[config.mk]
export PLATFORM = asap7
export DESIGN_NAME = motor_pwm_frame_controller
export DESIGN_NICKNAME = d
export VERILOG_FILES = /design/src/rtl/motor_pwm_frame_controller.sv
export SDC_FILE = /design/constraint.sdc
export NUM_CORES = 1
export LEC_CHECK = 0
export CELL_PAD_IN_SITES_DETAIL_PLACEMENT = 1
export CELL_PAD_IN_SITES_GLOBAL_PLACEMENT = 2
export CORE_MARGIN = 2
export CORE_UTILIZATION = 43
export CORNER = WC
export CTS_BUF_LIST = BUFx16f_ASAP7_75t_R
export DETAILED_ROUTE_END_ITERATION = 10
export DONT_BUFFER_PORTS = 1
export GPL_TIMING_DRIVEN = 0
export PLACE_DENSITY = 0.94
export SETUP_SLACK_MARGIN = 15.0
export SYNTH_ARGS = -nofsm -noshare
export SYNTH_HDL_FRONTEND = slang
export SYNTH_SLANG_ARGS = --single-unit
[constraint.sdc]
# times in ps, capacitances in fF
create_clock -name clk -period 1372 [get_ports clk]
set_input_delay 205.8 -clock clk [delete_from_list [all_inputs] [get_ports clk]]
set_output_delay 205.8 -clock clk [all_outputs]
set_load 1 [all_outputs]
[src/rtl/motor_pwm_frame_controller.sv]
// motor_pwm_frame_controller: shared PWM timebase with shadow/staged compare sets, arm FSM and frame watchdog
// Ports:
//   clk, rstn            clock, asynchronous active-low reset
//   enable               timebase runs when high, otherwise timer cleared and held
//   period               frame length in cycles (values below 2 behave as 2)
//   idle_value           compare value driven on every channel when not ARMED
//   arm_req              level request to arm the bank
//   ch_wr_en/sel/data    shadow register write port (out-of-range selects ignored)
//   commit               copy the shadow set (including a same-cycle write) into the staged set
//   wdog_frames          frames allowed without a commit while ARMED, 0 disables
//   timer_value          shared timebase
//   compare_value        per-channel compare, channel i at [i*TIMER_WIDTH +: TIMER_WIDTH]
//   compare_value_latch  strobe on the last cycle of each frame; frame_start is identical
//   state, failsafe      0 DISARMED, 1 ARMED, 2 FAILSAFE; failsafe flags state 2
module motor_pwm_frame_controller #(
  parameter int TIMER_WIDTH = 32,
  parameter int NUM_CH      = 4,
  parameter int WDOG_WIDTH  = 8
) (
  input  logic                          clk,
  input  logic                          rstn,
  input  logic                          enable,
  input  logic [TIMER_WIDTH-1:0]        period,
  input  logic [TIMER_WIDTH-1:0]        idle_value,
  input  logic                          arm_req,
  input  logic                          ch_wr_en,
  input  logic [$clog2(NUM_CH)-1:0]     ch_wr_sel,
  input  logic [TIMER_WIDTH-1:0]        ch_wr_data,
  input  logic                          commit,
  input  logic [WDOG_WIDTH-1:0]         wdog_frames,
  output logic [TIMER_WIDTH-1:0]        timer_value,
  output logic [NUM_CH*TIMER_WIDTH-1:0] compare_value,
  output logic                          compare_value_latch,
  output logic                          frame_start,
  output logic [1:0]                    state,
  output logic                          failsafe
);
  localparam logic [1:0] DISARMED = 2'd0;
  localparam logic [1:0] ARMED    = 2'd1;
  localparam logic [1:0] FAILSAFE = 2'd2;
  logic [TIMER_WIDTH-1:0] last;
  logic                   boundary;
  logic                   wr_hit;
  logic [TIMER_WIDTH-1:0] shadow    [NUM_CH];
  logic [TIMER_WIDTH-1:0] shadow_nx [NUM_CH];
  logic [TIMER_WIDTH-1:0] staged    [NUM_CH];
  logic [1:0]             state_nx;
  logic [WDOG_WIDTH-1:0]  wdog;
  logic                   commit_seen;
  logic                   wdog_expire;
  logic                   arming;
  logic                   disarming;
  // last cycle index of the frame; >= rather than == lets a shrinking period wrap at once
  assign last                = (period < TIMER_WIDTH'(2)) ? TIMER_WIDTH'(1) : period - TIMER_WIDTH'(1);
  assign boundary            = enable && (timer_value >= last);
  assign compare_value_latch = boundary;
  assign frame_start         = boundary;
  assign wr_hit              = ch_wr_en && (32'(ch_wr_sel) < NUM_CH);
  assign wdog_expire         = (wdog_frames != '0) && boundary && !commit &&
                               (wdog == wdog_frames - WDOG_WIDTH'(1));
  assign arming              = (state == DISARMED) && (state_nx == ARMED);
  assign disarming           = (state != DISARMED) && (state_nx == DISARMED);
  // shadow view including this cycle's write, so commit captures a same-cycle write
  always_comb begin
    for (int i = 0; i < NUM_CH; i++)
      shadow_nx[i] = (wr_hit && (32'(ch_wr_sel) == i)) ? ch_wr_data : shadow[i];
  end
  always_ff @(posedge clk or negedge rstn) begin
    if (!rstn) timer_value <= '0;
    else       timer_value <= (!enable || boundary) ? '0 : timer_value + TIMER_WIDTH'(1);
  end
  // staged updates as a whole set in one edge, so generators never see a partial set
  always_ff @(posedge clk or negedge rstn) begin
    if (!rstn) begin
      for (int i = 0; i < NUM_CH; i++) begin
        shadow[i] <= '0;
        staged[i] <= '0;
      end
    end else begin
      for (int i = 0; i < NUM_CH; i++) begin
        shadow[i] <= shadow_nx[i];
        if (commit) staged[i] <= shadow_nx[i];
      end
    end
  end
  always_ff @(posedge clk or negedge rstn) begin
    if (!rstn) state <= DISARMED;
    else       state <= state_nx;
  end
  always_comb begin
    state_nx = (state == DISARMED) ? ((arm_req && commit_seen && boundary) ? ARMED : DISARMED) :
               (state == ARMED)    ? (!arm_req ? DISARMED : (wdog_expire ? FAILSAFE : ARMED)) :
                                     (!arm_req ? DISARMED : FAILSAFE);
  end
  always_comb begin
    failsafe = state == FAILSAFE;
    for (int i = 0; i < NUM_CH; i++)
      compare_value[i*TIMER_WIDTH +: TIMER_WIDTH] = (state == ARMED) ? staged[i] : idle_value;
  end
  // commit beats a boundary increment; the count saturates rather than wrapping
  always_ff @(posedge clk or negedge rstn) begin
    if (!rstn) begin
      wdog        <= '0;
      commit_seen <= 1'b0;
    end else begin
      wdog        <= (commit || arming) ? '0 :
                     ((state == ARMED) && boundary && (wdog != '1)) ? wdog + WDOG_WIDTH'(1) : wdog;
      commit_seen <= disarming ? 1'b0 : (commit ? 1'b1 : commit_seen);
    end
  end
endmodule

== Word level (Yosys, flattened, before mapping) ==
Cells that the tools add are included.

* Register bits after elaboration: 299
* Logic and storage cells: 71
* Bits of input ports: 112

* Eq/ne operators: 8
* Magnitude comparators: 2
* Multiplexer cells: 20
* $add $sub $neg: 4
* Reductions and logical operators: 25

{| class="wikitable"
|+ Operators with widths
! kind !! count
|-
| $mux 32 || 10
|-
| $add 32x1->32 const B || 1
|-
| $ge 32x32->1 || 1
|-
| $lt 32x2->1 const B || 1
|-
| $sub 32x1->32 const B || 1
|-
| $mux 8 || 2
|-
| $logic_and 1x1->1 || 14
|-
| $mux 2 || 5
|-
| $add 8x1->8 const B || 1
|-
| $eq 8x8->1 || 1
|-
| $ne 8x8->1 const B || 1
|-
| $reduce_bool 8->1 || 1
|-
| $sub 8x1->8 const B || 1
|-
| $eq 2x1->1 const B || 3
|-
| $eq 2x2->1 const B || 3
|-
| $logic_not 2->1 || 3
|-
| $reduce_bool 2->1 || 3
|-
| $mux 1 || 3
|-
| $logic_not 1->1 || 2
|-
| $logic_or 1x1->1 || 2
|}

== Depth between registers and ports, before layout ==
Gate-level depths: netlist (run 1).

* Depth after elaboration: 15
* Gate-level depth with buffers: 17

== Worst setup path after synthesis (run 1) ==
OpenSTA, ideal clock, no wires.

* Path kind: input-to-output
* Start: in period[6]
* End: out frame_start
* Buffers on the path: 5
* Data arrival time: 914.3 ps
* Slack: 251.9 ps
* Stages on the path: 14
* Cells stage by stage: BUFx2 OR4x1 OR4x1 BUFx2 OR3x1 BUFx2 BUFx2 AO21x1 OA211x2 OA211x2 NOR3x1 AO211x2 AND2x2 BUFx2

* Word-level cells in the longest chain between the ends: 4

{| class="wikitable"
|+ Ends and longest elaborated chain
! what !! line !! RTL
|-
| start: declaration || 23 || <nowiki>input logic [TIMER_WIDTH-1:0] period,</nowiki>
|-
| $sub 32x1->32 / $lt 32x2->1 (equally long branches) || 54 || <nowiki>assign last = (period < TIMER_WIDTH'(2)) ? TIMER_WIDTH'(1) : period - TIMER_WIDTH'(1);</nowiki>
|-
| $mux 32 (*) || 54 ||
|-
| $ge 32x32->1 (*) || 55 || <nowiki>assign boundary = enable && (timer_value >= last);</nowiki>
|-
| $logic_and 1x1->1 (*) || 55 ||
|-
| end: declaration || 34 || <nowiki>output logic frame_start,</nowiki>
|}

Mark *: on every way between the ends. The rest lies on a longest branch, timed or not.

== Worst setup path in the final report (run 1) ==
Same ends and word-level chain as after synthesis.

==> impl_metrics.toml, run 1 <==
[yosys]
synth-seq-area-share = 0.482
synthCells = 1566
synthFlopType = "DFFASRHQNx1"
synth.distinct_cells = 42
synthArstFlopShare = 1.00
synth_area_per_cell_um2 = 0.150
syn_area_um2 = 235
ys_ff_latch = 299
ys_warn_count = 1

[floorplan]
die_h_um = 27.4
die_area_um2 = 750
ios = 277
die_x_um = 27.4
start_util = 0.440
core_um2 = 534
rows = 85

[timing]
drv_slew = 0
setup_ws_ps = 164
hold_violations = 0
fmax_ghz = 0.828
rsz0062_at_grt = "false"
final_min_period_over_clock_period = 0.880
finalCriticalPeriod_ps = 1208
slew_headroom = 0.288
tightest_slew_ps = 228
setup_viol = 0
finClkSkew_ps = 13.9
setup_tns_ps = 0

[final_layout]
area_growth_pct = 11.3
fin_cells = 2070
drive_above_1_share = 0.218
finalInstanceArea_um2 = 262
final_cell_mix = "DFFASRHQNx1, TIEHIx1, NAND2x1"
fillCellCount = 3360
fin_nets = 1999
diodes = 0

[grt]
grt_pass1_wl_um = 9660
grt-ovfl-total = 0
grt_max_degree = 300
track_usage = 0.102
first_global_vias = 15222

[run]
maxCapViolCount = 0

[detailed_routing]
ant_nets = 0
wl_per_cell_um = 3.19
wl_m2_um = 2310
wl_m3_um = 3090
wl_m4_um = 878
vias = 16766
via_per_inst = 8.10
dr.pass1.iters = 6
route.detailed.drc = 0
drt-initial-drc-count = 415
drt_wl_total_um = 6600

[clock_tree]
cts_root_buf = "BUFx16f"
clock_path_buffers = 3
numCtsBuffers = 19
clkTransAtPathRegs_ps = 21
cts_setup_buffers = 0
worstSkewPairLatency_ps = 106
cts_hold_buf = 0
clock-sinks = 299
cts_resized = 0
h-tree-depth = 1
cts_tree = "built"

[setup_path]
cp_slowest_stage_delay_ps = 93
critPathMaxFanout = 10
critical_path.most_common_cell = "BUFx2"
crit_path_start_kind = "primary input"
crit_slowest_cell = "OR4x1"
required_ps = 1166
critPathKind = "primary input to output pin"
endpoint_kind = "output pin"
worstPathArrival_ps = 1002
cp_cell_sequence = "BUFx2, OR4x1, OR4x1, BUFx2, OR3x1, BUFx2, BUFx2, AO21x1, OA211x2, OA211x2, NOR3x1, AO211x2, AND2x2, BUFx2"

[power_and_ir_drop]
power.density_nw_per_um2 = 1800
power.static_leakage_uw = 2.32
vdd_ir_drop_max_mv = 0.836
power.total_uw = 471

[place]
place_ws_ps = 163
place_area_um2 = 253
port_buffers = 0
gp_congestion = 0.567
dp_cells = 2034
dp_hpwl_um = 4920

[run_status]
status = "complete, no violations"

[min_path]
hold_class = "primary input to async pin"
-- synth_stat cells (2+ instances only) --
library cell / count / share of area
OR3x1: 49 / 0.018
OR5x2: 4 / 0.0022
OA211x2: 10 / 0.0050
NOR3x1: 11 / 0.0075
AO211x2: 3 / 0.0030
XNOR2x2: 25 / 0.017
AO31x2: 2 / 0.0020
OAI21x1: 147 / 0.073
AND2x2: 13 / 0.0048
INVx1: 59 / 0.011
OR2x2: 18 / 0.0067
AO221x1: 2 / 0.0012
XOR2x2: 9 / 0.0061
OA21x2: 167 / 0.073
AO21x1: 156 / 0.058
AND3x1: 51 / 0.019
OA33x2: 4 / 0.0025
MAJx2: 5 / 0.0028
AND4x1: 7 / 0.0030
OR2x4: 2 / 0.00099
NOR2x1: 151 / 0.056
AOI211x1: 4 / 0.0030
AOI21x1: 8 / 0.0040
AO32x1: 2 / 0.00099
OR5x1: 5 / 0.0025
BUFx2: 103 / 0.032
DFFASRHQNx1: 299 / 0.48
OR4x1: 37 / 0.016
OA22x2: 4 / 0.0025
NAND3x1: 4 / 0.0027
NAND2x1: 189 / 0.070
AO22x1: 2 / 0.0011
OA31x2: 5 / 0.0047
-- through the flow --
stage,hold WS (ps),utilization
after floorplan,95.5,-
after global placement,96.9,0.474
after detailed placement,97.2,0.474
after CTS,72.3,0.488
after global routing,62.3,0.490
final,70.5,0.490
-- layer usage --
| metal | global-route usage | up-vias |
|---|---|---|
| M2 | 0.227 | 9650 |
| M7 | 0 | - |
| M3 | 0.199 | 1205 |
| M6 | 0 | 0 |
| M4 | 0.0456 | 200 |
| M5 | 0.0300 | 2 |
| M1 | - | 5709 |
-- kinds of logic (layout without fill, tap and decap cells) --
logic type / count (synthesis) / after routing / synth area share
other: 1 / 299 / 0.000186
buffers and inverters: 163 / 199 / 0.0433
XOR/XNOR: 34 / 34 / 0.0232
AO/OA/AOI/OAI: 521 / 521 / 0.237
adder cells (fa/ha/maj): 5 / 5 / 0.00279
flip-flops: 299 / 299 / 0.482
AND/OR/NAND/NOR: 543 / 543 / 0.211
-- sequential cells by signal (all words and copies together), names as in the netlist --
name and cells:
commit_seen 1, shadow 128, staged 128, wdog 8
state 2, timer_value 32
-- area by class of cell --
type,count,area [um^2],area share
clock buffer,19,6.09,0.0233
timing repair buffer,2,0.875,0.00334
tap,170,4.96,0.0190
inverter,59,2.58,0.00987
tie,299,13.1,0.0500
buffer,104,7.60,0.0290
sequential,299,113,0.433
multi-input combinational,1103,111,0.426
clock inverter,15,1.59,0.00608
-- worst paths after layout --
kind	startpoint	to	slack [ps]	depth (start not counted)
worst max-delay path	period[6]	frame_start	164	14
max in group asynchronous	rstn	staged[81]	1135	1
worst max register to register	timer_value[0]	timer_value[31]	349	11
worst min register to register	shadow[116]	shadow[116]	97	2
worst min-delay path	rstn	timer_value[8]	71	0
min in group clk	shadow[116]	shadow[116]	97	2
-- worst max-delay path: cells and delay by family --
kind	cells	cell delay (ps)
buf+inv	5	251
compound gates	4	219
simple gates	5	319
-- report_power, final --
part / switching [uW] / total, uW / internal, uW
Combinational: 45.6 / 88.8 / 41.7
Clock: 77.6 / 157 / 79.2
Sequential: 19.9 / 225 / 204
Total: 143 / 471 / 325
Power figures use the tool's default switching activity.
==> run 2: changes to the inputs <==
- ABC_AREA: not set -> 1
- CORE_UTILIZATION: 43 -> 42
- PLACE_DENSITY: 0.94 -> 0.95
==> impl_metrics.toml, run 2 <==
[run_status]
status = "complete, no violations"

[yosys]
synth_top_cell_area_share = 0.455
synth-seq-area-share = 0.455
synth_area_per_cell_um2 = 0.130
synthSimpleGateAreaFrac = 0.230
ys_warn_count = 1
synthArstFlopShare = 1.00
synth.distinct_cells = 36
synth_most_common_cell = "INVx1"
synth_comb_area_leader = "simple AND/OR/NAND/NOR gates"
synthAdderAreaFrac = 0.00105
synthFlopType = "DFFASRHQNx1"
syn_area_um2 = 249
yosys-top-cells-count = "INVx1, AO21x1, DFFASRHQNx1"
yosysTopAreaCell = "DFFASRHQNx1"
ys_ff_latch = 299
synth_xor_xnor_area_share = 0.0207
synthCells = 1923
synthTopCellsByArea = "DFFASRHQNx1, AO21x1, NOR2x1, INVx1, NAND2x1"
synth_compound_area_frac = 0.198

[clock_tree]
clock_path_buffers = 3
cts_root_buf = "BUFx16f"
h-tree-depth = 1
worstSkewPairLatency_ps = 106
cts_tree = "built"
cts_setup_buffers = 0
cts_resized = 0
clkTransAtPathRegs_ps = 22
cts_hold_buf = 0
numCtsBuffers = 20
clock-sinks = 299

[final_layout]
final_util = 0.473
multi_input_area_um2 = 112
fin_nets = 2357
top_regs = "shadow: 128 flops, staged: 128 flops, timer_value: 32 flops"
drive_above_1_share = 0.143
finalInstanceArea_um2 = 276
final_cell_mix = "INVx1, AO21x1, DFFASRHQNx1, TIEHIx1, NOR2x1"
area_growth_pct = 10.9
diodes = 0
seq_area_um2 = 113
final_common_cell = "INVx1"
fillCellCount = 3901

[grt]
first_global_vias = 16553
top_usage_layer = "M2"
use_m3 = 0.200
grt_max_degree = 183
track_usage = 0.0961
m4_usage = 0.0400
grtUsagem2 = 0.206
grt-ovfl-total = 0
grt_pass1_wl_um = 9750

[place]
port_buffers = 0
place_ws_ps = 380
place_area_um2 = 268
gp_congestion = 0.580
dp_hpwl_um = 5100

[detailed_routing]
dr.pass1.iters = 4
ant_nets = 0
wl_m4_um = 811
wl_m3_um = 3200
wl_per_cell_um = 2.70
via_per_inst = 7.12
vias = 17349
drt-initial-drc-count = 406
route.detailed.drc = 0
drt_wl_total_um = 6590
wl_m2_um = 2280

[setup_path]
endpoint_kind = "output pin"
critPathKind = "primary input to output pin"
crit_path_start_kind = "primary input"
required_ps = 1166
worstPathArrival_ps = 789
critPathMaxFanout = 11

[floorplan]
ios = 277
rows = 89
core_um2 = 584
die_x_um = 28.4
die_area_um2 = 804
die_h_um = 28.4
start_util = 0.427

[timing]
finClkSkew_ps = 12.1
hold_violations = 0
setup_tns_ps = 0
rsz0062_at_grt = "false"
finalCriticalPeriod_ps = 995
slew_headroom = 0.351
tightest_slew_ps = 208
setup_viol = 0
fmax_ghz = 1.01
drv_slew = 0
final_min_period_over_clock_period = 0.725
setup_ws_ps = 377

[run]
maxCapViolCount = 0

[min_path]
hold_class = "primary input to async pin"

[power_and_ir_drop]
vdd_ir_drop_max_mv = 0.982
power.total_uw = 468
power.density_nw_per_um2 = 1690
power.static_leakage_uw = 2.49
==> run 2: layout make-up <==
cell class,count,share of cell area
multi-input cells,1163,0.406
plain buffers,90,0.0267
well taps,178,0.0188
clock buffers,20,0.0232
inverters,370,0.0590
repair buffers,2,0.00317
clock inverters,15,0.00596
flip-flops and latches,299,0.410
tie cells,299,0.0473
==> run 2: worst paths after layout <==
check                      depth (start not counted)               to  slack, ps      startpoint
max                                               19      frame_start        377       period[8]
min                                                0       staged[70]         76            rstn
max reg2reg                                       18  timer_value[25]        541  timer_value[1]
min reg2reg                                        1      commit_seen         85     commit_seen
max in group asynchronous                          2       shadow[59]       1016            rstn
min in group clk                                   1      commit_seen         85     commit_seen
==> run 2: stage by stage <==
stage / cells / hold slack [ps]
final: 2436 / 75.9
after CTS: 2435 / 71.4
after floorplan: 2221 / 80.4
after global placement: 2399 / 83.9
after detailed placement: 2400 / 84.6
after global routing: 2436 / 70.0
==> run 2: critical path, stage by stage <==
cell     delay, ps
BUFx6f          23
NOR2x2          19
NAND2x2         21
NOR2x2          36
NAND2x2         46
NOR2x2          45
INVx5           32
BUFx12f         38
OAI21x1         29
OAI21x1         22
INVx1           17
OAI21x1         24
NOR2x1          32
NAND3x1         26
NOR2x1          26
NAND2x1         31
AOI21x1         26
BUFx6f          41
BUFx2           38
==> run 2: logic make-up (layout without fill, tap and decap cells) <==
family                     after synthesis  in the layout
and+or+nand+nor                        612            612
AOI/OAI and AO/OA                      517            517
buffers and inverters                  460            497
DFF                                    299            299
xor gates and xnor gates                32             32
adders and majority gates                2              2
other                                    1            299
==> run 2: routing by layer <==
metal | vias up | share of wire
M1 | 6277 | -
M7 | - | 0
M4 | 239 | 0.12
M3 | 1071 | 0.49
M5 | 2 | 0.045
M2 | 9760 | 0.35
M6 | 0 | 0.00046
==> run 2: power breakdown <==
part	internal (uW)	total (uW)	switching [uW]
logic	40.5	91.7	49.6
clock network	82.6	161	78.1
registers	200	216	14.9
==> run 3: changes to the inputs <==
- CORE_UTILIZATION: 42 -> 38
- PLACE_DENSITY: 0.95 -> 0.91
- clock period: 1372 -> 890 ps (I/O delays scaled with it)
==> impl_metrics.toml, run 3 (same netlist as run 2, synthesis figures left out) <==
[run_status]
status = "complete, no violations"

[setup_path]
cp_slowest_stage_delay_ps = 44
critPathMaxFanout = 11
crit_path_start_kind = "primary input"
r2r_setup_slack_ps = 74
worstPathArrival_ps = 710
endpoint_kind = "output pin"
critical_path_buf_inv_count = 6
timing.rr.start = "timer_value[0]"
crit_slowest_cell = "NAND2x2"
crit_start = "period[8]"
critPathKind = "primary input to output pin"
cp_cell_sequence = "BUFx6f, NOR2x2, NAND2x2, NOR2x2, NAND2x2, NOR2x2, INVx5, BUFx12f, OAI21x1, OAI21x1, INVx1, OAI21x1, NOR2x1, NAND3x1, NOR2x1, NAND2x1, AOI21x1, BUFx6f, BUFx2"
required_ps = 757
cp_top_family = "simple AND/OR/NAND/NOR gates"

[place]
dp_hpwl_um = 5230
place_ws_ps = 46.1
gp_congestion = 0.571
place_area_um2 = 269
port_buffers = 0

[final_layout]
final_cell_mix = "INVx1, AO21x1, DFFASRHQNx1, TIEHIx1, NOR2x1"
finalInstanceArea_um2 = 279
fillCellCount = 4184
diodes = 0
seq_area_um2 = 113
final_common_cell = "INVx1"
fin_nets = 2359
top_regs = "shadow: 128 flops, staged: 128 flops, timer_value: 32 flops"
drive_above_1_share = 0.144
multi_input_area_um2 = 112
area_growth_pct = 11.9

[power_and_ir_drop]
power.density_nw_per_um2 = 2600
power.total_uw = 724
vdd_ir_drop_max_mv = 1.53
power.static_leakage_uw = 2.50

[grt]
grt-ovfl-total = 0
grt_max_degree = 300
grt_pass1_wl_um = 9850
track_usage = 0.0898
first_global_vias = 16489

[floorplan]
rows = 94
die_h_um = 29.6
ios = 277
core_um2 = 648
die_x_um = 29.6
die_area_um2 = 877
start_util = 0.384

[timing]
fmax_ghz = 1.19
tightest_slew_ps = 251
setup_ws_ps = 46.5
setup_viol = 0
finClkSkew_ps = 9.27
hold_violations = 0
final_min_period_over_clock_period = 0.948
setup_tns_ps = 0
rsz0062_at_grt = "false"
finalCriticalPeriod_ps = 843
drv_slew = 0
slew_headroom = 0.214

[detailed_routing]
wl_per_cell_um = 2.71
route.detailed.drc = 0
drt-initial-drc-count = 392
dr.pass1.iters = 4
drt_wl_total_um = 6770
vias = 17204
ant_nets = 0
via_per_inst = 6.89

[clock_tree]
cts_setup_buffers = 0
clock_path_buffers = 3
numCtsBuffers = 20
clkTransAtPathRegs_ps = 23
cts_root_buf = "BUFx16f"
cts_tree = "built"
worstSkewPairLatency_ps = 104
cts_hold_buf = 0
h-tree-depth = 1
cts_resized = 0
clock-sinks = 299

[run]
maxCapViolCount = 0

[min_path]
hold_class = "primary input to async pin"
[run 3: stage by stage]
stage | utilization | instances | hold slack (ps)
2_1_floorplan | - | 2221 | 80.4
3_3_place_gp | 0.415 | 2457 | 84.0
3_5_place_dp | 0.415 | 2457 | 87.7
4_1_cts | 0.428 | 2492 | 4.80
5_1_grt | 0.430 | 2496 | 18.0
6_report | 0.430 | 2496 | 24.9
[run 3: worst register-to-register path: stages, from the launching register on]
cell and delay, ps:
DFFASRHQNx1 108, NOR2x1 37, AND2x2 45, NAND2x2 23, NOR2x1 25, NAND2x1 40, NOR2x1 34, NAND2x1 39
NOR2x1 31, NAND2x1 40, NOR2x1 32, NAND2x1 40, NOR2x1 31, NAND2x1 49, OR3x2 58, NOR2x1 53
NAND2x1 38, XOR2x2 49, NOR2x1 15
[run 3: layout make-up]
class,count,area share
plain buffers,90,0.0265
flip-flops and latches,299,0.407
repair buffers,4,0.00497
inverters,370,0.0585
well taps,236,0.0247
clock inverters,15,0.00669
clock buffers,20,0.0230
multi-input cells,1163,0.402
tie cells,299,0.0469
[run 3: power breakdown]
group | leakage [uW] | switching (uW) | total, uW | internal [uW]
clock | 0.161 | 121 | 249 | 127
combinational | 1.63 | 78.9 | 143 | 62.9
sequential | 0.708 | 22.9 | 332 | 309
[run 3: path summary, 6_finish.rpt]
path | end | cells past startpoint
worst max register to register | timer_value[25] | 18
worst min register to register | commit_seen | 1
min in group clk | shadow[6] | 3
worst max-delay path | frame_start | 19
worst min-delay path | staged[39] | 1
max in group asynchronous | shadow[92] | 3
[run 3: layer usage]
metal,routed length (um),global-route usage,up-vias,part of all wire
M2,2350,0.186,9778,0.35
M3,3240,0.185,936,0.48
M4,794,0.0409,206,0.12
M6,0,0,2,0
M5,380,0.0285,2,0.056
M1,-,-,6280,-
M7,0,0,-,0
